`config.mk`:
```
export PLATFORM = asap7
export DESIGN_NAME = oap_link_host
export DESIGN_NICKNAME = d
export VERILOG_FILES = /design/src/rtl/oap_link_pkg.sv /design/src/rtl/oap_link_rx.sv /design/src/rtl/oap_link_host.sv
export SDC_FILE = /design/constraint.sdc
export NUM_CORES = 1
export LEC_CHECK = 0
export ABC_AREA = 1
export ABC_CLOCK_PERIOD_IN_PS = 930
export BUFFER_PORTS_ARGS = -buffer_cell BUFx2_ASAP7_75t_R
export CORE_MARGIN = 2
export CORE_UTILIZATION = 48
export CORNER = TC
export CTS_CLUSTER_SIZE = 20
export DETAILED_ROUTE_END_ITERATION = 8
export PLACE_DENSITY_LB_ADDON = 0.25
export RECOVER_POWER = 50
export SYNTH_ARGS = -nofsm -noshare
export SYNTH_HDL_FRONTEND = slang
export SYNTH_HIERARCHICAL = 1
export SYNTH_MINIMUM_KEEP_SIZE = 0
export SYNTH_SLANG_ARGS = --single-unit
```
`constraint.sdc`:
```
# times in ps, capacitances in fF
create_clock -name clk -period 930 [get_ports clk]
set_clock_uncertainty 20 [all_clocks]
set_input_delay 93 -clock clk [delete_from_list [all_inputs] [get_ports clk]]
set_output_delay 93 -clock clk [all_outputs]
set_load 0.5 [all_outputs]
```
`src/rtl/oap_link_pkg.sv`:
```
// Shared types and constants for the opc7 host-side serial link endpoint.
// Frame on the wire: start bit 0, WORD_W data bits LSB first, stop bit 1.
package oap_link_pkg;

    typedef enum logic [1:0] {
        TX_IDLE,
        TX_START,
        TX_DATA,
        TX_STOP
    } tx_state_t;

    typedef enum logic [1:0] {
        RX_IDLE,
        RX_DATA,
        RX_STOP,
        RX_WAIT_IDLE
    } rx_state_t;

    localparam logic LINK_IDLE = 1'b1;
    localparam logic START_BIT = 1'b0;

    // Per-bit cycle counters must reach BIT_CYCLES + BIT_CYCLES/2 - 1 (max 23).
    localparam int CYC_W = 5;

    function automatic int bit_cnt_w(input int word_w);
        return $clog2(word_w + 1);
    endfunction

endpackage

```
`src/rtl/oap_link_rx.sv`:
```
// Serial receiver: input register, frame FSM, mid-bit sampler and a one-word
// holding register with valid/ready handshake, framing-error and overrun pulses.
module oap_link_rx
    import oap_link_pkg::*;
#(
    parameter int WORD_W     = 32,
    parameter int BIT_CYCLES = 1
) (
    input  logic              clk,
    input  logic              resetb,
    input  logic              link_in,
    output logic [WORD_W-1:0] rx_data,
    output logic              rx_valid,
    input  logic              rx_ready,
    output logic              rx_frame_err,
    output logic              rx_overrun
);

    localparam int BW = bit_cnt_w(WORD_W);
    localparam logic [BW-1:0]    LAST_BIT   = BW'(WORD_W - 1);
    // From the start-bit detection cycle, the first data sample lands mid-way into bit 0.
    localparam logic [CYC_W-1:0] FIRST_WAIT = CYC_W'(BIT_CYCLES + BIT_CYCLES / 2 - 1);
    localparam logic [CYC_W-1:0] BIT_WAIT   = CYC_W'(BIT_CYCLES - 1);

    rx_state_t         state_q, state_d;
    logic              s_in_q;
    logic [CYC_W-1:0]  cnt_q, cnt_d;
    logic [BW-1:0]     bit_q, bit_d;
    logic [WORD_W-1:0] shift_q, shift_d;
    logic [WORD_W-1:0] data_q, data_d;
    logic              valid_q, valid_d;
    logic              ferr_q, ferr_d;
    logic              ovr_q, ovr_d;

    always_ff @(posedge clk or negedge resetb) begin
        if (!resetb) begin
            state_q <= RX_IDLE;
            s_in_q  <= LINK_IDLE;
            cnt_q   <= '0;
            bit_q   <= '0;
            shift_q <= '0;
            data_q  <= '0;
            valid_q <= 1'b0;
            ferr_q  <= 1'b0;
            ovr_q   <= 1'b0;
        end else begin
            state_q <= state_d;
            s_in_q  <= link_in;
            cnt_q   <= cnt_d;
            bit_q   <= bit_d;
            shift_q <= shift_d;
            data_q  <= data_d;
            valid_q <= valid_d;
            ferr_q  <= ferr_d;
            ovr_q   <= ovr_d;
        end
    end

    always_comb begin
        state_d = state_q;
        cnt_d   = cnt_q;
        bit_d   = bit_q;
        shift_d = shift_q;
        data_d  = data_q;
        valid_d = valid_q & ~rx_ready;
        ferr_d  = 1'b0;
        ovr_d   = 1'b0;
        case (state_q)
            RX_IDLE: begin
                if (s_in_q == START_BIT) begin
                    state_d = RX_DATA;
                    cnt_d   = FIRST_WAIT;
                    bit_d   = '0;
                end
            end
            RX_DATA: begin
                if (cnt_q == '0) begin
                    cnt_d   = BIT_WAIT;
                    shift_d = {s_in_q, shift_q[WORD_W-1:1]};
                    bit_d   = bit_q + 1'b1;
                    if (bit_q == LAST_BIT) begin
                        state_d = RX_STOP;
                    end
                end else begin
                    cnt_d = cnt_q - 1'b1;
                end
            end
            RX_STOP: begin
                if (cnt_q == '0) begin
                    if (s_in_q == LINK_IDLE) begin
                        state_d = RX_IDLE;
                        // A same-cycle handshake frees the holding register for the new word.
                        if (!valid_q || rx_ready) begin
                            data_d  = shift_q;
                            valid_d = 1'b1;
                        end else begin
                            ovr_d = 1'b1;
                        end
                    end else begin
                        ferr_d  = 1'b1;
                        state_d = RX_WAIT_IDLE;
                    end
                end else begin
                    cnt_d = cnt_q - 1'b1;
                end
            end
            RX_WAIT_IDLE: begin
                if (s_in_q == LINK_IDLE) begin
                    state_d = RX_IDLE;
                end
            end
        endcase
    end

    assign rx_data      = data_q;
    assign rx_valid     = valid_q;
    assign rx_frame_err = ferr_q;
    assign rx_overrun   = ovr_q;

endmodule

```
`src/rtl/oap_link_host.sv`:
```
// Host endpoint for one opc7 array boundary link: serialiser driving a node rx
// pin and an independent deserialiser (oap_link_rx) listening to a node tx pin.
module oap_link_host
    import oap_link_pkg::*;
#(
    parameter int WORD_W     = 32,
    parameter int BIT_CYCLES = 1
) (
    input  logic              clk,
    input  logic              resetb,
    input  logic [WORD_W-1:0] tx_data,
    input  logic              tx_valid,
    output logic              tx_ready,
    output logic              link_out,
    input  logic              link_in,
    output logic [WORD_W-1:0] rx_data,
    output logic              rx_valid,
    input  logic              rx_ready,
    output logic              rx_frame_err,
    output logic              rx_overrun
);

    localparam int BW = bit_cnt_w(WORD_W);
    localparam logic [BW-1:0]    LAST_BIT = BW'(WORD_W - 1);
    localparam logic [CYC_W-1:0] BC_LAST  = CYC_W'(BIT_CYCLES - 1);

    tx_state_t         state_q, state_d;
    logic [WORD_W-1:0] shift_q, shift_d;
    logic [CYC_W-1:0]  cyc_q, cyc_d;
    logic [BW-1:0]     bit_q, bit_d;
    logic              link_q, link_d;

    always_ff @(posedge clk or negedge resetb) begin
        if (!resetb) begin
            state_q <= TX_IDLE;
            shift_q <= '0;
            cyc_q   <= '0;
            bit_q   <= '0;
            link_q  <= LINK_IDLE;
        end else begin
            state_q <= state_d;
            shift_q <= shift_d;
            cyc_q   <= cyc_d;
            bit_q   <= bit_d;
            link_q  <= link_d;
        end
    end

    // link_d is the line level for the state being entered, so link_out stays glitch-free.
    always_comb begin
        state_d  = state_q;
        shift_d  = shift_q;
        cyc_d    = cyc_q;
        bit_d    = bit_q;
        link_d   = link_q;
        tx_ready = (state_q == TX_IDLE);
        case (state_q)
            TX_IDLE: begin
                link_d = LINK_IDLE;
                if (tx_valid) begin
                    shift_d = tx_data;
                    state_d = TX_START;
                    cyc_d   = '0;
                    link_d  = START_BIT;
                end
            end
            TX_START: begin
                if (cyc_q == BC_LAST) begin
                    cyc_d   = '0;
                    bit_d   = '0;
                    state_d = TX_DATA;
                    link_d  = shift_q[0];
                end else begin
                    cyc_d = cyc_q + 1'b1;
                end
            end
            TX_DATA: begin
                if (cyc_q == BC_LAST) begin
                    cyc_d = '0;
                    if (bit_q == LAST_BIT) begin
                        state_d = TX_STOP;
                        link_d  = LINK_IDLE;
                    end else begin
                        shift_d = shift_q >> 1;
                        bit_d   = bit_q + 1'b1;
                        link_d  = shift_q[1];
                    end
                end else begin
                    cyc_d = cyc_q + 1'b1;
                end
            end
            TX_STOP: begin
                if (cyc_q == BC_LAST) begin
                    cyc_d   = '0;
                    state_d = TX_IDLE;
                end else begin
                    cyc_d = cyc_q + 1'b1;
                end
            end
        endcase
    end

    assign link_out = link_q;

    oap_link_rx #(
        .WORD_W    (WORD_W),
        .BIT_CYCLES(BIT_CYCLES)
    ) u_rx (
        .clk         (clk),
        .resetb      (resetb),
        .link_in     (link_in),
        .rx_data     (rx_data),
        .rx_valid    (rx_valid),
        .rx_ready    (rx_ready),
        .rx_frame_err(rx_frame_err),
        .rx_overrun  (rx_overrun)
    );

endmodule

```
# Yosys cells after proc, flatten, opt, wreduce, memory -nomap -nowiden
# Index checks and enable logic that the tools add are counted.
dict set report word_totals {
  regBits 127
  latchBits 0
  ram_bits 0
  mem_bits_ro 0
  inputBits 37
  out_inout_bits 37
  mem_count 0
}
dict set report op_classes {
  n_addsub 4
  mul 0
  div_mod_pow 0
  magnitude_cmp 0
  n_eq_ne 20
  shift 0
  n_mux 47
  n_bitwise 2
  n_reduce_logical 21
}
# op n
set op_table {}
lappend op_table {{$mux 32} 3}
lappend op_table {{$pmux 32 s2} 1}
lappend op_table {{$mux 6} 5}
lappend op_table {{$mux 5} 5}
lappend op_table {{$pmux 6 s2} 2}
lappend op_table {{$mux 2} 11}
lappend op_table {{$ne 2x2->1 const B} 8}
lappend op_table {{$pmux 2 s4} 2}
lappend op_table {{$mux 1} 15}
lappend op_table {{$pmux 5 s3} 1}
lappend op_table {{$add 6x1->6 const B} 2}
lappend op_table {{$eq 6x5->1 const B} 2}
lappend op_table {{$reduce_and 4->1} 3}
lappend op_table {{$logic_not 5->1} 2}
lappend op_table {{$pmux 5 s2} 1}
lappend op_table {{$reduce_and 5->1} 2}
lappend op_table {{$reduce_and 3->1} 3}
lappend op_table {{$eq 2x2->1 const B} 4}
lappend op_table {{$ne 2x1->1 const B} 4}
lappend op_table {{$reduce_bool 2->1} 3}
lappend op_table {{$reduce_bool 3->1} 2}
lappend op_table {{$add 5x1->5 const B} 1}
lappend op_table {{$sub 5x1->5 const B} 1}
lappend op_table {{$eq 2x1->1 const B} 2}
lappend op_table {{other kinds (8)} 9}

# Logic depth before layout (Yosys ltp)
# Gate-level depths: netlist of run 1.
dict set report logic_depth {
  depth_word 6
  mapped_depth 8
  depth_no_buf 7
}

# Hierarchy
# Netlist of run 1, hierarchy kept.
# module instances cells_per_inst area_each_um2 seq_area_each_um2
set modules_own_cells {}
lappend modules_own_cells {oap_link_rx 1 378 57.183 30.705}
lappend modules_own_cells {oap_link_host 1 349 47.618 17.438}

# Least setup slack after synthesis of run 1
# Ideal clock, no wire load.
dict set report synth_timing {
  path_type {register to register}
  startpoint {register u_rx.cnt_q[0]}
  endpoint {register u_rx.data_q[30], in the netlist u_rx/rx_data[30]}
  arrival_time_ps 267.8
  required_time_ps 881.4
  setup_slack_ps 613.6
  stages_incl_launch_ff 9
  synth_period_minus_slack_ps 316.4
  cell_sequence {DFFASRHQNx1 -> NAND2x2 -> NOR2x2 -> NAND2x2 -> NOR2x2 -> NAND2x2 -> BUFx12f -> NAND2x1 -> OAI21x1}
}
dict set report synth_between {
  elab_chain_len 2
}
# item line_no
set synth_rtl {}
lappend synth_rtl {{start: declaration} oap_link_rx.sv:27} ;# logic [CYC_W-1:0] cnt_q, cnt_d;
lappend synth_rtl {{start signal: assignment} oap_link_rx.sv:49} ;# cnt_q <= cnt_d;
lappend synth_rtl {{$logic_not 5->1} oap_link_rx.sv:89} ;# if (cnt_q == '0) begin
lappend synth_rtl {{$reduce_and 4->1 (no source line)} n/a}
lappend synth_rtl {{end signal: assignment} oap_link_rx.sv:52} ;# data_q <= data_d;
lappend synth_rtl {{end: declaration} oap_link_rx.sv:30} ;# logic [WORD_W-1:0] data_q, data_d;
# Every way passes these cells.
# A chain may end at the register's enable or synchronous reset.

# Worst setup path after layout of run 1
dict set report layout_timing {
  startpoint {register u_rx.cnt_q[0]}
  endpoint {register u_rx.data_q[2], in the netlist u_rx/rx_data[2]}
}
# Same word-level chain as after synthesis.

==> report_table.html, run 1 <==
<table>
<tr><th>Metric</th><th>Value</th></tr>
<tr><th colspan="2">Placement</th></tr>
<tr><td>RePlAce Congestion</td><td>0.533</td></tr>
<tr><td>Placed Instance Area</td><td>116 µm²</td></tr>
<tr><td>Number of cells after detailed placement</td><td>1008</td></tr>
<tr><td>Pre-CTS worst setup slack</td><td>445 ps</td></tr>
<tr><td>HPWL after detailed placement</td><td>1160 µm</td></tr>
<tr><td>Number of port buffers</td><td>73</td></tr>
<tr><th colspan="2">Synthesis</th></tr>
<tr><td>Mean instance size in the synthesized netlist</td><td>0.144 µm²</td></tr>
<tr><td>Cell area after synthesis</td><td>105 µm²</td></tr>
<tr><td>Most frequent cells after synthesis</td><td>DFFASRHQNx1_ASAP7_75t_R (127), INVx1_ASAP7_75t_R (114), OAI21x1_ASAP7_75t_R (98)</td></tr>
<tr><td>Cell types occupying the most area after synthesis</td><td>DFFASRHQNx1_ASAP7_75t_R (46%), OAI21x1_ASAP7_75t_R (11%), NAND2x2_ASAP7_75t_R (8.6%)</td></tr>
<tr><td>Synthesis-stage register bit count</td><td>127</td></tr>
<tr><td>Post-synthesis async set-or-reset flop share</td><td>100%</td></tr>
<tr><td>Sequential area share after synthesis</td><td>45.9%</td></tr>
<tr><td>Synthesized netlist cell count</td><td>727</td></tr>
<tr><td>Ys Warns</td><td>33</td></tr>
<tr><td>Number of different library cells in the post-synthesis netlist</td><td>29</td></tr>
<tr><td>Most used flip-flop cell after synthesis</td><td>DFFASRHQNx1_ASAP7_75t_R</td></tr>
<tr><td>Library cell with the highest instance count after synthesis</td><td>DFFASRHQNx1_ASAP7_75t_R</td></tr>
<tr><td>Synth top area share</td><td>45.9%</td></tr>
<tr><td>Largest area contributor in the synthesized netlist</td><td>DFFASRHQNx1_ASAP7_75t_R</td></tr>
<tr><th colspan="2">Global routing</th></tr>
<tr><td>All-layer global routing usage</td><td>6.07%</td></tr>
<tr><td>First-pass GRT wire length</td><td>2810 µm</td></tr>
<tr><td>Global-route congestion overflow total</td><td>0</td></tr>
<tr><td>Vias in the first global route</td><td>5837</td></tr>
<tr><td>Maximum number of pins on one net before global-route repair</td><td>104</td></tr>
<tr><th colspan="2">Clock network</th></tr>
<tr><td>Cts-stage hold buffer count</td><td>2</td></tr>
<tr><td>H-tree levels</td><td>4</td></tr>
<tr><td>Number of resized instances in the post-cts repair step</td><td>0</td></tr>
<tr><td>Setup repair bufs after CTS</td><td>0</td></tr>
<tr><td>Clock root buffer master</td><td>BUFx4_ASAP7_75t_R</td></tr>
<tr><td>Maximum clock insertion buffer count</td><td>2</td></tr>
<tr><td>Number of buffers created by CTS</td><td>17</td></tr>
<tr><td>CTS tree</td><td>built</td></tr>
<tr><td>Clk pin slew, worst setup/hold paths</td><td>16 ps</td></tr>
<tr><td>Clock latency on the worst-skew pair</td><td>85 ps</td></tr>
<tr><td>Clock Sinks</td><td>127</td></tr>
<tr><th colspan="2">Timing</th></tr>
<tr><td>Pin slew with the least headroom to its limit</td><td>493 ps</td></tr>
<tr><td>Final critical path time including I/O delays and setup</td><td>483 ps</td></tr>
<tr><td>Number of hold violations in the final report</td><td>0</td></tr>
<tr><td>Max-slew violation count</td><td>104</td></tr>
<tr><td>Setup slack of the critical path after layout</td><td>447 ps</td></tr>
<tr><td># setup viols final</td><td>0</td></tr>
<tr><td>Relative slew slack</td><td>-54.0%</td></tr>
<tr><td>F_max</td><td>2.07 GHz</td></tr>
<tr><td>Fraction of the cycle the final worst path needs</td><td>52.0%</td></tr>
<tr><td>Setup total negative slack</td><td>0 ps</td></tr>
<tr><td>Setup repair after global routing missed its margin</td><td>no</td></tr>
<tr><td>WHS</td><td>5.40 ps</td></tr>
<tr><th colspan="2">Power</th></tr>
<tr><td>Fraction of power spent switching nets</td><td>47.6%</td></tr>
<tr><td>Leakage power total</td><td>80.7 nW</td></tr>
<tr><td>Power Dens Cells</td><td>6360 nW/µm²</td></tr>
<tr><td>Proportion of power drawn by combinational gates</td><td>49.4%</td></tr>
<tr><td>Final Total Pwr</td><td>0.773 mW</td></tr>
<tr><td>Sequential power share</td><td>28.8%</td></tr>
<tr><td>IR drop worst, VDD</td><td>0.00324 V</td></tr>
<tr><td>Clk pwr share</td><td>21.8%</td></tr>
<tr><td>Switching power</td><td>0.368 mW</td></tr>
<tr><td>Internal power contribution</td><td>0.405 mW</td></tr>
<tr><th colspan="2">Die</th></tr>
<tr><td>Number of rows created at floorplan</td><td>54</td></tr>
<tr><td>Die width</td><td>18.8 µm</td></tr>
<tr><td>Floorplan core area</td><td>214 µm²</td></tr>
<tr><td>Full die area</td><td>353 µm²</td></tr>
<tr><td>Total I/O pin count</td><td>74</td></tr>
<tr><td>Die height</td><td>18.8 µm</td></tr>
<tr><td>Effective utilization at floorplan</td><td>48.9%</td></tr>
<tr><th colspan="2">Run</th></tr>
<tr><td>Maximum Capacitance Violations</td><td>0</td></tr>
<tr><th colspan="2">Route</th></tr>
<tr><td>M4 Routed Length</td><td>120 µm</td></tr>
<tr><td>1st-pass router iterations</td><td>4</td></tr>
<tr><td>Detailed router's first-iteration violation count</td><td>205</td></tr>
<tr><td>M2 Wirelength</td><td>682 µm</td></tr>
<tr><td>M3 layer wire length in the routed design</td><td>813 µm</td></tr>
<tr><td>DR top layer</td><td>M5</td></tr>
<tr><td>WL/cell</td><td>1.60 µm</td></tr>
<tr><td>Routed wire length</td><td>1670 µm</td></tr>
<tr><td>Via density per instance</td><td>6.04</td></tr>
<tr><td>Via Count</td><td>6295</td></tr>
<tr><td>Residual DRC count</td><td>0</td></tr>
<tr><td>Routed Antenna Nets</td><td>0</td></tr>
<tr><th colspan="2">Worst setup path</th></tr>
<tr><td>Crit path max-delay family</td><td>simple AND/OR/NAND/NOR gates</td></tr>
<tr><td>Setup CP Type</td><td>reg2reg</td></tr>
<tr><td>Arrival time worst endpoint</td><td>522 ps</td></tr>
<tr><td>Largest fanout on the critical path</td><td>42</td></tr>
<tr><td>Ordered cell list for the critical path</td><td>NAND2x2 &gt; NOR2x1 &gt; NAND2x1 &gt; NOR2x2 &gt; NAND2x2 &gt; BUFx3 &gt; NAND2x1 &gt; OAI21x1</td></tr>
<tr><td>Setup crit end kind</td><td>flop</td></tr>
<tr><td>Required @ worst endpoint</td><td>968 ps</td></tr>
<tr><td>Crit path launch</td><td>u_rx/cnt_q[0]</td></tr>
<tr><td>Largest incremental delay on the critical path</td><td>90 ps</td></tr>
<tr><td>Nature of the critical path startpoint</td><td>flop</td></tr>
<tr><td>CP bufs+invs</td><td>1</td></tr>
<tr><td>FF-to-FF Start</td><td>u_rx/cnt_q[0]</td></tr>
<tr><td>Worst path slowest cell</td><td>BUFx3_ASAP7_75t_R</td></tr>
<tr><th colspan="2">Finish</th></tr>
<tr><td>Non-filler cells, final</td><td>1042</td></tr>
<tr><td>Area grow syn2layout</td><td>15.9%</td></tr>
<tr><td>Core occupancy in the finished layout</td><td>56.7%</td></tr>
<tr><td>Number of nets in the layout</td><td>958</td></tr>
<tr><td>Proportion of layout cells with a drive suffix above 1</td><td>21.5%</td></tr>
<tr><td>Antenna Diode Count</td><td>0</td></tr>
<tr><td>Fin area</td><td>121 µm²</td></tr>
<tr><th colspan="2">Outcome</th></tr>
<tr><td>Run status</td><td>finished, violations left</td></tr>
<tr><td>Failing checks</td><td>max-slew violations</td></tr>
<tr><th colspan="2">Hold path</th></tr>
<tr><td>Class of the worst hold path</td><td>in2reg</td></tr>
<tr><td>Launch point of the worst hold path</td><td>link_in</td></tr>
</table>
==> layout make-up <==
class	instances	area, µm²
fillers	1125	92.7
flip-flops and latches	127	48.1
multi-input cells	447	47.2
repair buffers	81	5.98
tie cells	127	5.55
inverters	120	5.37
clock buffers	18	3.57
well taps	108	3.15
clock inverters	14	2.54
==> kinds of logic after synthesis <==
| logic type | share of synthesized area (%) |
|---|---|
| AOI/OAI and AO/OA | 19.7 |
| xor gates and xnor gates | 1.22 |
| buffers and inverters | 8.79 |
| DFF | 45.9 |
| other | 0.0835 |
| and+or+nand+nor | 24.2 |
==> final timing paths <==
kind                                    to  slack, ps  cells past startpoint
setup / recovery           u_rx/rx_data[2]        447                      8
hold / removal                 u_rx/s_in_q          5                      2
setup reg to reg           u_rx/rx_data[2]        447                      8
hold reg to reg            u_rx/rx_data[1]         31                      1
max in group asynchronous      u_rx/s_in_q        519                      3
min in group asynchronous       shift_q[4]         17                      2
==> power groups by stage <==
stage / combinational (mW) / clock (mW) / sequential, mW
2_1_floorplan: 0.375 / 0 / 0.219
3_3_place_gp: 0.383 / 0 / 0.226
3_5_place_dp: 0.386 / 0 / 0.226
4_1_cts: 0.387 / 0.171 / 0.224
5_1_grt: 0.404 / 0.177 / 0.226
6_report: 0.382 / 0.168 / 0.223
==> cell usage in the layout (no fill, tap or decap) <==
cell type                 count
AND3x1_ASAP7_75t_R            6
OR2x2_ASAP7_75t_R             1
AND2x2_ASAP7_75t_R            6
OR3x1_ASAP7_75t_R             3
INVx5_ASAP7_75t_R             1
AO32x1_ASAP7_75t_R            1
AO21x1_ASAP7_75t_R           80
BUFx2_ASAP7_75t_R            76
NOR2x2_ASAP7_75t_R            4
CKINVDCx6p67_ASAP7_75t_R      1
CKINVDCx5p33_ASAP7_75t_R      4
AOI21x1_ASAP7_75t_R          13
BUFx4_ASAP7_75t_R             1
NAND2x2_ASAP7_75t_R          61
BUFx10_ASAP7_75t_R           17
INVx3_ASAP7_75t_R             4
NOR2x1_ASAP7_75t_R           86
INVx2_ASAP7_75t_R             2
INVx6_ASAP7_75t_R             4
INVx1_ASAP7_75t_R           115
OAI22x1_ASAP7_75t_R           1
OA21x2_ASAP7_75t_R            3
DFFASRHQNx1_ASAP7_75t_R     127
INVx4_ASAP7_75t_R             3
TIEHIx1_ASAP7_75t_R         127
AOI211x1_ASAP7_75t_R          1
XNOR2x2_ASAP7_75t_R           1
NAND3x1_ASAP7_75t_R           3
XOR2x2_ASAP7_75t_R            7
NAND2x1_ASAP7_75t_R          70
BUFx3_ASAP7_75t_R             5
OAI21x1_ASAP7_75t_R          98
OR4x1_ASAP7_75t_R             2
==> sequential cells by signal (all words and copies together), names as in the netlist <==
name and flops:
u_rx/rx_data 32, u_rx/shift_q 32, u_rx/bit_q 6, link_out 1, u_rx/rx_frame_err 1, u_rx/cnt_q 5, u_rx/rx_overrun 1, shift_q 32
u_rx/state_q 2, cyc_q 5, u_rx/rx_valid 1, bit_q 6, u_rx/s_in_q 1, state_q 2
==> routing by layer <==
metal  up-vias  global-route usage (%)
M1        2517                       -
M2        3491                    14.2
M3         235                    11.7
M4          52                    2.12
M5           0                    1.87
M6           0                       0
M7           -                       0
No activity file was read; power rests on OpenSTA's default activity.
==> run 2, diff against run 1 <==
--- a/config.mk
+++ b/config.mk
@@ -6,7 +6,7 @@
 export NUM_CORES = 1
 export LEC_CHECK = 0
 export ABC_AREA = 1
-export ABC_CLOCK_PERIOD_IN_PS = 930
+export ABC_CLOCK_PERIOD_IN_PS = 475
 export BUFFER_PORTS_ARGS = -buffer_cell BUFx2_ASAP7_75t_R
 export CORE_MARGIN = 2
 export CORE_UTILIZATION = 48
==> constraint.sdc (replaced) <==
# times in ps, capacitances in fF
create_clock -name clk -period 475 [get_ports clk]
set_clock_uncertainty 20 [all_clocks]
set_input_delay 47.5 -clock clk [delete_from_list [all_inputs] [get_ports clk]]
set_output_delay 47.5 -clock clk [all_outputs]
set_load 0.5 [all_outputs]
==> report_table.html, run 2 (synthesized netlist as in run 1, its figures left out) <==
<table>
<tr><th>Metric</th><th>Value</th></tr>
<tr><th colspan="2">Placement</th></tr>
<tr><td>HPWL after detailed placement</td><td>1250 µm (was 1160 µm)</td></tr>
<tr><td>Pre-CTS worst setup slack</td><td>107 ps (was 445 ps)</td></tr>
<tr><td>Placed Instance Area</td><td>116 µm² (about the same)</td></tr>
<tr><td>Number of port buffers</td><td>73 (unchanged)</td></tr>
<tr><td>Number of cells after detailed placement</td><td>1014 (was 1008)</td></tr>
<tr><td>RePlAce Congestion</td><td>0.529 (was 0.533)</td></tr>
<tr><th colspan="2">Route</th></tr>
<tr><td>WL/cell</td><td>1.62 µm (was 1.60 µm)</td></tr>
<tr><td>Residual DRC count</td><td>0 (unchanged)</td></tr>
<tr><td>Routed wire length</td><td>1780 µm (was 1670 µm)</td></tr>
<tr><td>M3 layer wire length in the routed design</td><td>873 µm (was 813 µm)</td></tr>
<tr><td>Detailed router's first-iteration violation count</td><td>196 (was 205)</td></tr>
<tr><td>Via density per instance</td><td>6.00 (was 6.04)</td></tr>
<tr><td>Routed Antenna Nets</td><td>0 (unchanged)</td></tr>
<tr><td>M2 Wirelength</td><td>701 µm (was 682 µm)</td></tr>
<tr><td>M4 Routed Length</td><td>151 µm (was 120 µm)</td></tr>
<tr><td>Via Count</td><td>6557 (was 6295)</td></tr>
<tr><td>1st-pass router iterations</td><td>4 (unchanged)</td></tr>
<tr><th colspan="2">Die</th></tr>
<tr><td>Effective utilization at floorplan</td><td>48.9% (unchanged)</td></tr>
<tr><td>Floorplan core area</td><td>214 µm² (unchanged)</td></tr>
<tr><td>Number of rows created at floorplan</td><td>54 (unchanged)</td></tr>
<tr><td>Die height</td><td>18.8 µm (unchanged)</td></tr>
<tr><td>Full die area</td><td>353 µm² (unchanged)</td></tr>
<tr><td>Total I/O pin count</td><td>74 (unchanged)</td></tr>
<tr><td>Die width</td><td>18.8 µm (unchanged)</td></tr>
<tr><th colspan="2">Global routing</th></tr>
<tr><td>Vias in the first global route</td><td>6130 (was 5837)</td></tr>
<tr><td>First-pass GRT wire length</td><td>2960 µm (was 2810 µm)</td></tr>
<tr><td>Global-route congestion overflow total</td><td>0 (unchanged)</td></tr>
<tr><td>Maximum number of pins on one net before global-route repair</td><td>37 (was 104)</td></tr>
<tr><td>All-layer global routing usage</td><td>6.44% (was 6.07%)</td></tr>
<tr><th colspan="2">Timing</th></tr>
<tr><td>Fraction of the cycle the final worst path needs</td><td>84.4% (was 52.0%)</td></tr>
<tr><td>Final critical path time including I/O delays and setup</td><td>401 ps (was 483 ps)</td></tr>
<tr><td># setup viols final</td><td>0 (unchanged)</td></tr>
<tr><td>Relative slew slack</td><td>46.0% (was -54.0%)</td></tr>
<tr><td>Setup slack of the critical path after layout</td><td>74.2 ps (was 447 ps)</td></tr>
<tr><td>Max-slew violation count</td><td>0 (was 104)</td></tr>
<tr><td>Setup total negative slack</td><td>0 ps (unchanged)</td></tr>
<tr><td>Number of hold violations in the final report</td><td>0 (unchanged)</td></tr>
<tr><td>Pin slew with the least headroom to its limit</td><td>173 ps (was 493 ps)</td></tr>
<tr><td>F_max</td><td>2.50 GHz (was 2.07 GHz)</td></tr>
<tr><td>Setup repair after global routing missed its margin</td><td>no (unchanged)</td></tr>
<tr><th colspan="2">Clock network</th></tr>
<tr><td>CTS tree</td><td>built (unchanged)</td></tr>
<tr><td>Clk pin slew, worst setup/hold paths</td><td>15 ps (was 16 ps)</td></tr>
<tr><td>Clock Sinks</td><td>127 (unchanged)</td></tr>
<tr><td>Number of buffers created by CTS</td><td>17 (unchanged)</td></tr>
<tr><td>Number of resized instances in the post-cts repair step</td><td>0 (unchanged)</td></tr>
<tr><td>Maximum clock insertion buffer count</td><td>2 (unchanged)</td></tr>
<tr><td>Clock root buffer master</td><td>BUFx4_ASAP7_75t_R (unchanged)</td></tr>
<tr><td>H-tree levels</td><td>4 (unchanged)</td></tr>
<tr><td>Clock latency on the worst-skew pair</td><td>83 ps (was 85 ps)</td></tr>
<tr><th colspan="2">Power</th></tr>
<tr><td>Leakage power total</td><td>85.4 nW (was 80.7 nW)</td></tr>
<tr><td>IR drop worst, VDD</td><td>0.00420 V (was 0.00324 V)</td></tr>
<tr><td>Power Dens Cells</td><td>12300 nW/µm² (was 6360 nW/µm²)</td></tr>
<tr><th colspan="2">Outcome</th></tr>
<tr><td>Run status</td><td>complete, no violations (was finished, violations left)</td></tr>
<tr><th colspan="2">Worst setup path</th></tr>
<tr><td>Largest incremental delay on the critical path</td><td>81 ps (was 90 ps)</td></tr>
<tr><td>Worst path slowest cell</td><td>DFFASRHQNx1_ASAP7_75t_R (was BUFx3_ASAP7_75t_R)</td></tr>
<tr><td>Largest fanout on the critical path</td><td>17 (was 42)</td></tr>
<tr><td>Nature of the critical path startpoint</td><td>flop (unchanged)</td></tr>
<tr><td>Setup crit end kind</td><td>flop (unchanged)</td></tr>
<tr><td>CP bufs+invs</td><td>1 (unchanged)</td></tr>
<tr><td>Required @ worst endpoint</td><td>515 ps (was 968 ps)</td></tr>
<tr><td>Arrival time worst endpoint</td><td>441 ps (was 522 ps)</td></tr>
<tr><td>Setup CP Type</td><td>reg2reg (unchanged)</td></tr>
<tr><td>Ordered cell list for the critical path</td><td>NAND2x2 &gt; NOR2x1 &gt; NAND2x1 &gt; NOR2x2 &gt; NAND2x2 &gt; BUFx3 &gt; NAND2x1 &gt; OAI21x1 (unchanged)</td></tr>
<tr><td>Crit path max-delay family</td><td>simple AND/OR/NAND/NOR gates (unchanged)</td></tr>
<tr><th colspan="2">Finish</th></tr>
<tr><td>Non-filler cells, final</td><td>1093 (was 1042)</td></tr>
<tr><td>Fin area</td><td>125 µm² (was 121 µm²)</td></tr>
<tr><td>Number of nets in the layout</td><td>1009 (was 958)</td></tr>
<tr><td>Proportion of layout cells with a drive suffix above 1</td><td>25.7% (was 21.5%)</td></tr>
<tr><td>Area grow syn2layout</td><td>18.9% (was 15.9%)</td></tr>
<tr><td>Antenna Diode Count</td><td>0 (unchanged)</td></tr>
<tr><td>Most frequent cells in the layout</td><td>DFFASRHQNx1_ASAP7_75t_R (127), TIEHIx1_ASAP7_75t_R (127), BUFx2_ASAP7_75t_R (123) (was DFFASRHQNx1_ASAP7_75t_R (127), TIEHIx1_ASAP7_75t_R (127), INVx1_ASAP7_75t_R (115))</td></tr>
<tr><td>Number of inserted filler cells in the final layout</td><td>1163 (was 1125)</td></tr>
<tr><th colspan="2">Hold path</th></tr>
<tr><td>Class of the worst hold path</td><td>in2reg (unchanged)</td></tr>
<tr><th colspan="2">Run</th></tr>
<tr><td>Maximum Capacitance Violations</td><td>0 (unchanged)</td></tr>
</table>
==> run 2: cell types whose count changed in the layout (fill, tap and decap cells not counted) <==
| cell | previous run | this run |
|---|---|---|
| CKINVDCx5p33_ASAP7_75t_R | 4 | 0 |
| INVx1_ASAP7_75t_R | 115 | 114 |
| INVx5_ASAP7_75t_R | 1 | 2 |
| BUFx6f_ASAP7_75t_R | 0 | 3 |
| BUFx3_ASAP7_75t_R | 5 | 6 |
| BUFx2_ASAP7_75t_R | 76 | 123 |
| CKINVDCx6p67_ASAP7_75t_R | 1 | 0 |
| INVx2_ASAP7_75t_R | 2 | 3 |
| BUFx8_ASAP7_75t_R | 0 | 3 |
| INVx3_ASAP7_75t_R | 4 | 6 |
| BUFx10_ASAP7_75t_R | 17 | 18 |
| INVx6_ASAP7_75t_R | 4 | 2 |
==> run 2: final timing paths <==
kind	slack (ps)	startpoint	to	depth (start not counted)
setup / recovery	74	u_rx/cnt_q[0]	u_rx/rx_data[4]	8
hold / removal	6	tx_data[18]	shift_q[18]	5
setup reg to reg	74	u_rx/cnt_q[0]	u_rx/rx_data[4]	8
hold reg to reg	32	u_rx/shift_q[5]	u_rx/rx_data[5]	1
max in group asynchronous	301	resetb	link_out	5
min in group asynchronous	15	resetb	u_rx/s_in_q	5
==> run 2: worst min-delay path: stages <==
cell and delay [ps]:
BUFx2_ASAP7_75t_R 15, BUFx2_ASAP7_75t_R 17, AO21x1_ASAP7_75t_R 21, NAND2x1_ASAP7_75t_R 13
NAND2x1_ASAP7_75t_R 9
==> run 2: through the flow <==
stage,power [mW],util [%],hold slack [ps]
detailed placement,1.20,54.3,33.1
CTS,1.54,58.3,2.81
finish,1.53,58.2,5.88
floorplan,1.16,-,0.832
global route,1.59,58.2,2.11
global placement,1.20,54.3,33.0
==> run 2: metal layers <==
| metal | up-vias | GRT usage (%) | share of wire, % |
|---|---|---|---|
| M2 | 3606 | 15.1 | 39 |
| M1 | 2619 | - | - |
| M4 | 56 | 2.12 | 8.5 |
| M5 | 0 | 1.76 | 2.8 |
| M6 | 0 | 0 | 0 |
| M7 | - | 0 | 0 |
| M3 | 276 | 12.5 | 49 |
==> run 2: layout make-up <==
| class | count | area, µm² | area share [%] |
|---|---|---|---|
| Clock inverter | 10 | 0.919 | 0.737 |
| Tap cell | 108 | 3.15 | 2.53 |
| Sequential cell | 127 | 48.1 | 38.7 |
| Clock buffer | 22 | 4.30 | 3.45 |
| Multi-Input combinational cell | 447 | 47.2 | 37.9 |
| Tie cell | 127 | 5.55 | 4.46 |
| Inverter | 120 | 5.38 | 4.32 |
| Timing Repair Buffer | 132 | 9.93 | 7.97 |
==> run 2: repair_timing <==
action                    in CTS  in global routing
hold buffers                  47                  0
hold endpoints to repair      76                  0
setup buffers                  0                  0
==> run 2: where the power goes <==
part / switching, mW / internal, mW / leakage [nW]
clock: 0.137 / 0.196 / 7.46
combinational: 0.497 / 0.260 / 58.6
sequential: 0.0739 / 0.362 / 19.4
total: 0.708 / 0.818 / 85.4
==> run 3, diff against run 2 <==
--- a/config.mk
+++ b/config.mk
@@ -5,8 +5,8 @@
 export SDC_FILE = /design/constraint.sdc
 export NUM_CORES = 1
 export LEC_CHECK = 0
-export ABC_AREA = 1
-export ABC_CLOCK_PERIOD_IN_PS = 475
+export ABC_AREA = 0
+export ABC_CLOCK_PERIOD_IN_PS = 410
 export BUFFER_PORTS_ARGS = -buffer_cell BUFx2_ASAP7_75t_R
 export CORE_MARGIN = 2
 export CORE_UTILIZATION = 48
==> constraint.sdc (replaced) <==
# times in ps, capacitances in fF
create_clock -name clk -period 410 [get_ports clk]
set_clock_uncertainty 20 [all_clocks]
set_input_delay 41 -clock clk [delete_from_list [all_inputs] [get_ports clk]]
set_output_delay 41 -clock clk [all_outputs]
set_load 0.5 [all_outputs]
==> report_table.html, run 3 <==
<table>
<tr><th>Metric</th><th>Value</th></tr>
<tr><th colspan="2">Outcome</th></tr>
<tr><td>Run status</td><td>complete, no violations (unchanged)</td></tr>
<tr><th colspan="2">Clock network</th></tr>
<tr><td>CTS tree</td><td>built (unchanged)</td></tr>
<tr><td>Number of buffers created by CTS</td><td>17 (unchanged)</td></tr>
<tr><td>Maximum clock insertion buffer count</td><td>2 (unchanged)</td></tr>
<tr><td>H-tree levels</td><td>4 (unchanged)</td></tr>
<tr><td>Clk pin slew, worst setup/hold paths</td><td>14 ps (was 15 ps)</td></tr>
<tr><td>Clock Sinks</td><td>127 (unchanged)</td></tr>
<tr><td>Clock latency on the worst-skew pair</td><td>83 ps (about the same)</td></tr>
<tr><td>Clock root buffer master</td><td>BUFx4_ASAP7_75t_R (unchanged)</td></tr>
<tr><th colspan="2">Worst setup path</th></tr>
<tr><td>Cell count of the worst reg-to-reg path</td><td>6 (was 8)</td></tr>
<tr><td>Capture point of the critical path</td><td>shift_q[31] (was u_rx/rx_data[4])</td></tr>
<tr><td>Critical R2R Capture</td><td>shift_q[31] (was u_rx/rx_data[4])</td></tr>
<tr><td>Crit path max-delay family</td><td>compound AO/OA/AOI/OAI gates (was simple AND/OR/NAND/NOR gates)</td></tr>
<tr><td>CP bufs+invs</td><td>2 (was 1)</td></tr>
<tr><td>FF-to-FF Start</td><td>bit_q[1] (was u_rx/cnt_q[0])</td></tr>
<tr><td>Setup CP Type</td><td>reg2reg (unchanged)</td></tr>
<tr><td>Crit path launch</td><td>bit_q[1] (was u_rx/cnt_q[0])</td></tr>
<tr><td>Ordered cell list for the critical path</td><td>OR5x1 &gt; OA211x2 &gt; OAI21x1 &gt; BUFx6f &gt; AO32x1 &gt; BUFx2 (was NAND2x2 &gt; NOR2x1 &gt; NAND2x1 &gt; NOR2x2 &gt; NAND2x2 &gt; BUFx3 &gt; NAND2x1 &gt; OAI21x1)</td></tr>
<tr><td>Worst path slowest cell</td><td>DFFASRHQNx1_ASAP7_75t_R (unchanged)</td></tr>
<tr><td>Nature of the critical path startpoint</td><td>flop (unchanged)</td></tr>
<tr><td>Required @ worst endpoint</td><td>453 ps (was 515 ps)</td></tr>
<tr><td>R2R Setup Slk</td><td>39 ps (was 74 ps)</td></tr>
<tr><td>Setup crit end kind</td><td>flop (unchanged)</td></tr>
<tr><td>Arrival time worst endpoint</td><td>415 ps (was 441 ps)</td></tr>
<tr><td>Count of cell instances traversed by the critical path</td><td>6 (was 8)</td></tr>
<tr><td>Largest incremental delay on the critical path</td><td>81 ps (about the same)</td></tr>
<tr><td>Largest fanout on the critical path</td><td>32 (was 17)</td></tr>
<tr><th colspan="2">Die</th></tr>
<tr><td>Full die area</td><td>337 µm² (was 353 µm²)</td></tr>
<tr><td>Number of rows created at floorplan</td><td>52 (was 54)</td></tr>
<tr><td>Die height</td><td>18.3 µm (was 18.8 µm)</td></tr>
<tr><td>Total I/O pin count</td><td>74 (unchanged)</td></tr>
<tr><td>Floorplan core area</td><td>200 µm² (was 214 µm²)</td></tr>
<tr><td>Die width</td><td>18.3 µm (was 18.8 µm)</td></tr>
<tr><td>Effective utilization at floorplan</td><td>49.4% (was 48.9%)</td></tr>
<tr><th colspan="2">Finish</th></tr>
<tr><td>Proportion of layout cells with a drive suffix above 1</td><td>41.5% (was 25.7%)</td></tr>
<tr><td>Most frequent standard cell in the layout excluding fill and tap cells</td><td>BUFx2_ASAP7_75t_R</td></tr>
<tr><td>Number of nets in the layout</td><td>925 (was 1009)</td></tr>
<tr><td>Area grow syn2layout</td><td>22.3% (was 18.9%)</td></tr>
<tr><td>Most frequent cells in the layout</td><td>BUFx2_ASAP7_75t_R (155), DFFASRHQNx1_ASAP7_75t_R (127), TIEHIx1_ASAP7_75t_R (127) (was DFFASRHQNx1_ASAP7_75t_R (127), TIEHIx1_ASAP7_75t_R (127), BUFx2_ASAP7_75t_R (123))</td></tr>
<tr><td>Antenna Diode Count</td><td>0 (unchanged)</td></tr>
<tr><th colspan="2">Placement</th></tr>
<tr><td>RePlAce Congestion</td><td>0.546 (was 0.529)</td></tr>
<tr><td>Number of port buffers</td><td>73 (unchanged)</td></tr>
<tr><td>HPWL after detailed placement</td><td>1260 µm (was 1250 µm)</td></tr>
<tr><th colspan="2">Timing</th></tr>
<tr><td>Relative slew slack</td><td>29.5% (was 46.0%)</td></tr>
<tr><td>F_max</td><td>2.69 GHz (was 2.50 GHz)</td></tr>
<tr><td>Setup total negative slack</td><td>0 ps (unchanged)</td></tr>
<tr><td>Pin slew with the least headroom to its limit</td><td>226 ps (was 173 ps)</td></tr>
<tr><td>Max-slew violation count</td><td>0 (unchanged)</td></tr>
<tr><td>Fraction of the cycle the final worst path needs</td><td>90.6% (was 84.4%)</td></tr>
<tr><td>Setup repair after global routing missed its margin</td><td>no (unchanged)</td></tr>
<tr><td># setup viols final</td><td>0 (unchanged)</td></tr>
<tr><td>Final critical path time including I/O delays and setup</td><td>371 ps (was 401 ps)</td></tr>
<tr><td>Number of hold violations in the final report</td><td>0 (unchanged)</td></tr>
<tr><td>WHS</td><td>3.87 ps (was 5.88 ps)</td></tr>
<tr><th colspan="2">Global routing</th></tr>
<tr><td>Vias in the first global route</td><td>6333 (was 6130)</td></tr>
<tr><td>Maximum number of pins on one net before global-route repair</td><td>60 (was 37)</td></tr>
<tr><td>Global-route congestion overflow total</td><td>0 (unchanged)</td></tr>
<tr><td>First-pass GRT wire length</td><td>3130 µm (was 2960 µm)</td></tr>
<tr><td>All-layer global routing usage</td><td>6.92% (was 6.44%)</td></tr>
<tr><th colspan="2">Synthesis</th></tr>
<tr><td>Number of different library cells in the post-synthesis netlist</td><td>38 (was 29)</td></tr>
<tr><td>Ys Warns</td><td>33 (unchanged)</td></tr>
<tr><td>Library cell with the highest instance count after synthesis</td><td>DFFASRHQNx1_ASAP7_75t_R (unchanged)</td></tr>
<tr><td>Most used flip-flop cell after synthesis</td><td>DFFASRHQNx1_ASAP7_75t_R (unchanged)</td></tr>
<tr><td>Synthesis-stage register bit count</td><td>127 (unchanged)</td></tr>
<tr><td>Mean instance size in the synthesized netlist</td><td>0.161 µm² (was 0.144 µm²)</td></tr>
<tr><td>Synth top area share</td><td>48.7% (was 45.9%)</td></tr>
<tr><td>Cell area after synthesis</td><td>98.8 µm² (was 105 µm²)</td></tr>
<tr><td>Cell types occupying the most area after synthesis</td><td>DFFASRHQNx1_ASAP7_75t_R (49%), AOI21x1_ASAP7_75t_R (8.0%), OA221x2_ASAP7_75t_R (7.3%) (was DFFASRHQNx1_ASAP7_75t_R (46%), OAI21x1_ASAP7_75t_R (11%), NAND2x2_ASAP7_75t_R (8.6%))</td></tr>
<tr><td>Post-synthesis async set-or-reset flop share</td><td>100% (unchanged)</td></tr>
<tr><td>Largest area contributor in the synthesized netlist</td><td>DFFASRHQNx1_ASAP7_75t_R (unchanged)</td></tr>
<tr><td>Most frequent cells after synthesis</td><td>DFFASRHQNx1_ASAP7_75t_R (127), AND2x2_ASAP7_75t_R (73), AOI21x1_ASAP7_75t_R (68) (was DFFASRHQNx1_ASAP7_75t_R (127), INVx1_ASAP7_75t_R (114), OAI21x1_ASAP7_75t_R (98))</td></tr>
<tr><td>Sequential area share after synthesis</td><td>48.7% (was 45.9%)</td></tr>
<tr><td>Synthesized netlist cell count</td><td>614 (was 727)</td></tr>
<tr><th colspan="2">Power</th></tr>
<tr><td>Clk pwr share</td><td>20.6% (was 21.9%)</td></tr>
<tr><td>Sequential power share</td><td>35.9% (was 28.5%)</td></tr>
<tr><td>Leakage power total</td><td>87.6 nW (was 85.4 nW)</td></tr>
<tr><td>Fraction of power spent switching nets</td><td>38.1% (was 46.4%)</td></tr>
<tr><td>Internal power contribution</td><td>1.14 mW (was 0.818 mW)</td></tr>
<tr><td>IR drop worst, VDD</td><td>0.00577 V (was 0.00420 V)</td></tr>
<tr><td>Proportion of power drawn by combinational gates</td><td>43.5% (was 49.6%)</td></tr>
<tr><td>Power Dens Cells</td><td>15200 nW/µm² (was 12300 nW/µm²)</td></tr>
<tr><td>Switching power</td><td>0.699 mW (was 0.708 mW)</td></tr>
<tr><th colspan="2">Route</th></tr>
<tr><td>Via density per instance</td><td>6.61 (was 6.00)</td></tr>
<tr><td>1st-pass router iterations</td><td>3 (was 4)</td></tr>
<tr><td>Routed Antenna Nets</td><td>0 (unchanged)</td></tr>
<tr><td>Via Count</td><td>6643 (was 6557)</td></tr>
<tr><td>Residual DRC count</td><td>0 (unchanged)</td></tr>
<tr><td>WL/cell</td><td>1.87 µm (was 1.62 µm)</td></tr>
<tr><td>Detailed router's first-iteration violation count</td><td>93 (was 196)</td></tr>
<tr><td>Routed wire length</td><td>1880 µm (was 1780 µm)</td></tr>
<tr><th colspan="2">Run</th></tr>
<tr><td>Maximum Capacitance Violations</td><td>0 (unchanged)</td></tr>
<tr><th colspan="2">Hold path</th></tr>
<tr><td>Class of the worst hold path</td><td>in2reg (unchanged)</td></tr>
</table>
## run 3: cell types whose count changed in the layout (fill, tap and decap cells not counted), moves of 41 or more
| cell | delta |
|---|---|
| AND2x2_ASAP7_75t_R | +67 |
| AO21x1_ASAP7_75t_R | -71 |
| OAI21x1_ASAP7_75t_R | -91 |
| INVx1_ASAP7_75t_R | -54 |
| NAND2x2_ASAP7_75t_R | -61 |
| AOI21x1_ASAP7_75t_R | +55 |
| NOR2x1_ASAP7_75t_R | -41 |
## run 3: per-layer routing
metal	track usage [%]	up-vias	wire, µm
M2	15.4	3805	730
M6	0	0	0
M4	1.91	57	108
M3	14.5	278	996
M7	0	-	0
M1	-	2503	-
M5	1.76	0	41
## run 3: what timing repair did
item | in CTS | in global routing
resized for setup | 0 | 0
hold buffers | 79 | 0
setup endpoints to repair | 0 | 0
hold endpoints to repair | 86 | 0
setup buffers | 0 | 0
## run 3: cell type report
| cell class | count | area, µm² |
|---|---|---|
| tie cells | 127 | 5.55 |
| inverters | 61 | 2.68 |
| flip-flops and latches | 127 | 48.1 |
| clock buffers | 21 | 4.13 |
| well taps | 104 | 3.03 |
| multi-input cells | 384 | 43.1 |
| repair buffers | 170 | 13.0 |
| clock inverters | 11 | 1.15 |
| fillers | 995 | 79.3 |
## run 3: logic make-up after synthesis
logic type	count (synthesis)	synth area share (%)
xor+xnor	3	0.487
buf+inv	101	7.38
flops	127	48.7
other cells	2	0.0885
compound gates	186	25.4
simple gates	194	17.8
fa+ha+maj	1	0.133
## run 3: worst min-delay path by stage
| stage | cells after the start | start | endpoint |
|---|---|---|---|
| 6_report | 4 | tx_valid | cyc_q[0] |
| 5_1_grt | 4 | tx_valid | cyc_q[0] |
| 4_1_cts | 4 | tx_valid | cyc_q[0] |
| 3_5_place_dp | 1 | link_in | u_rx/s_in_q |
| 3_3_place_gp | 1 | link_in | u_rx/s_in_q |
| 2_1_floorplan | 0 | resetb | link_out |
## run 3: metrics by stage
step                      instances  setup slack, ps  area (µm²)  utilization, %  total power [mW]
after floorplan                 739             94.5         104               -              1.35
after global placement          894             59.1         110            55.1              1.44
after detailed placement        894             54.9         110            55.1              1.45
after CTS                      1005             37.3         121            60.6              1.84
after global routing           1005             25.8         121            60.4              1.90
final                          1005             38.6         121            60.4              1.83
## run 3: power groups by stage
stage / clock [mW] / combinational [mW] / sequential [mW]
5_1_grt: 0.396 / 0.841 / 0.667
3_5_place_dp: 0 / 0.786 / 0.667
2_1_floorplan: 0 / 0.709 / 0.644
3_3_place_gp: 0 / 0.773 / 0.664
6_report: 0.379 / 0.797 / 0.658
4_1_cts: 0.382 / 0.802 / 0.659
## run 3: tightest hold or removal path, stage by stage
cell and delay (ps):
BUFx2_ASAP7_75t_R 14, BUFx2_ASAP7_75t_R 23, NOR2x1_ASAP7_75t_R 17, AO22x1_ASAP7_75t_R 24
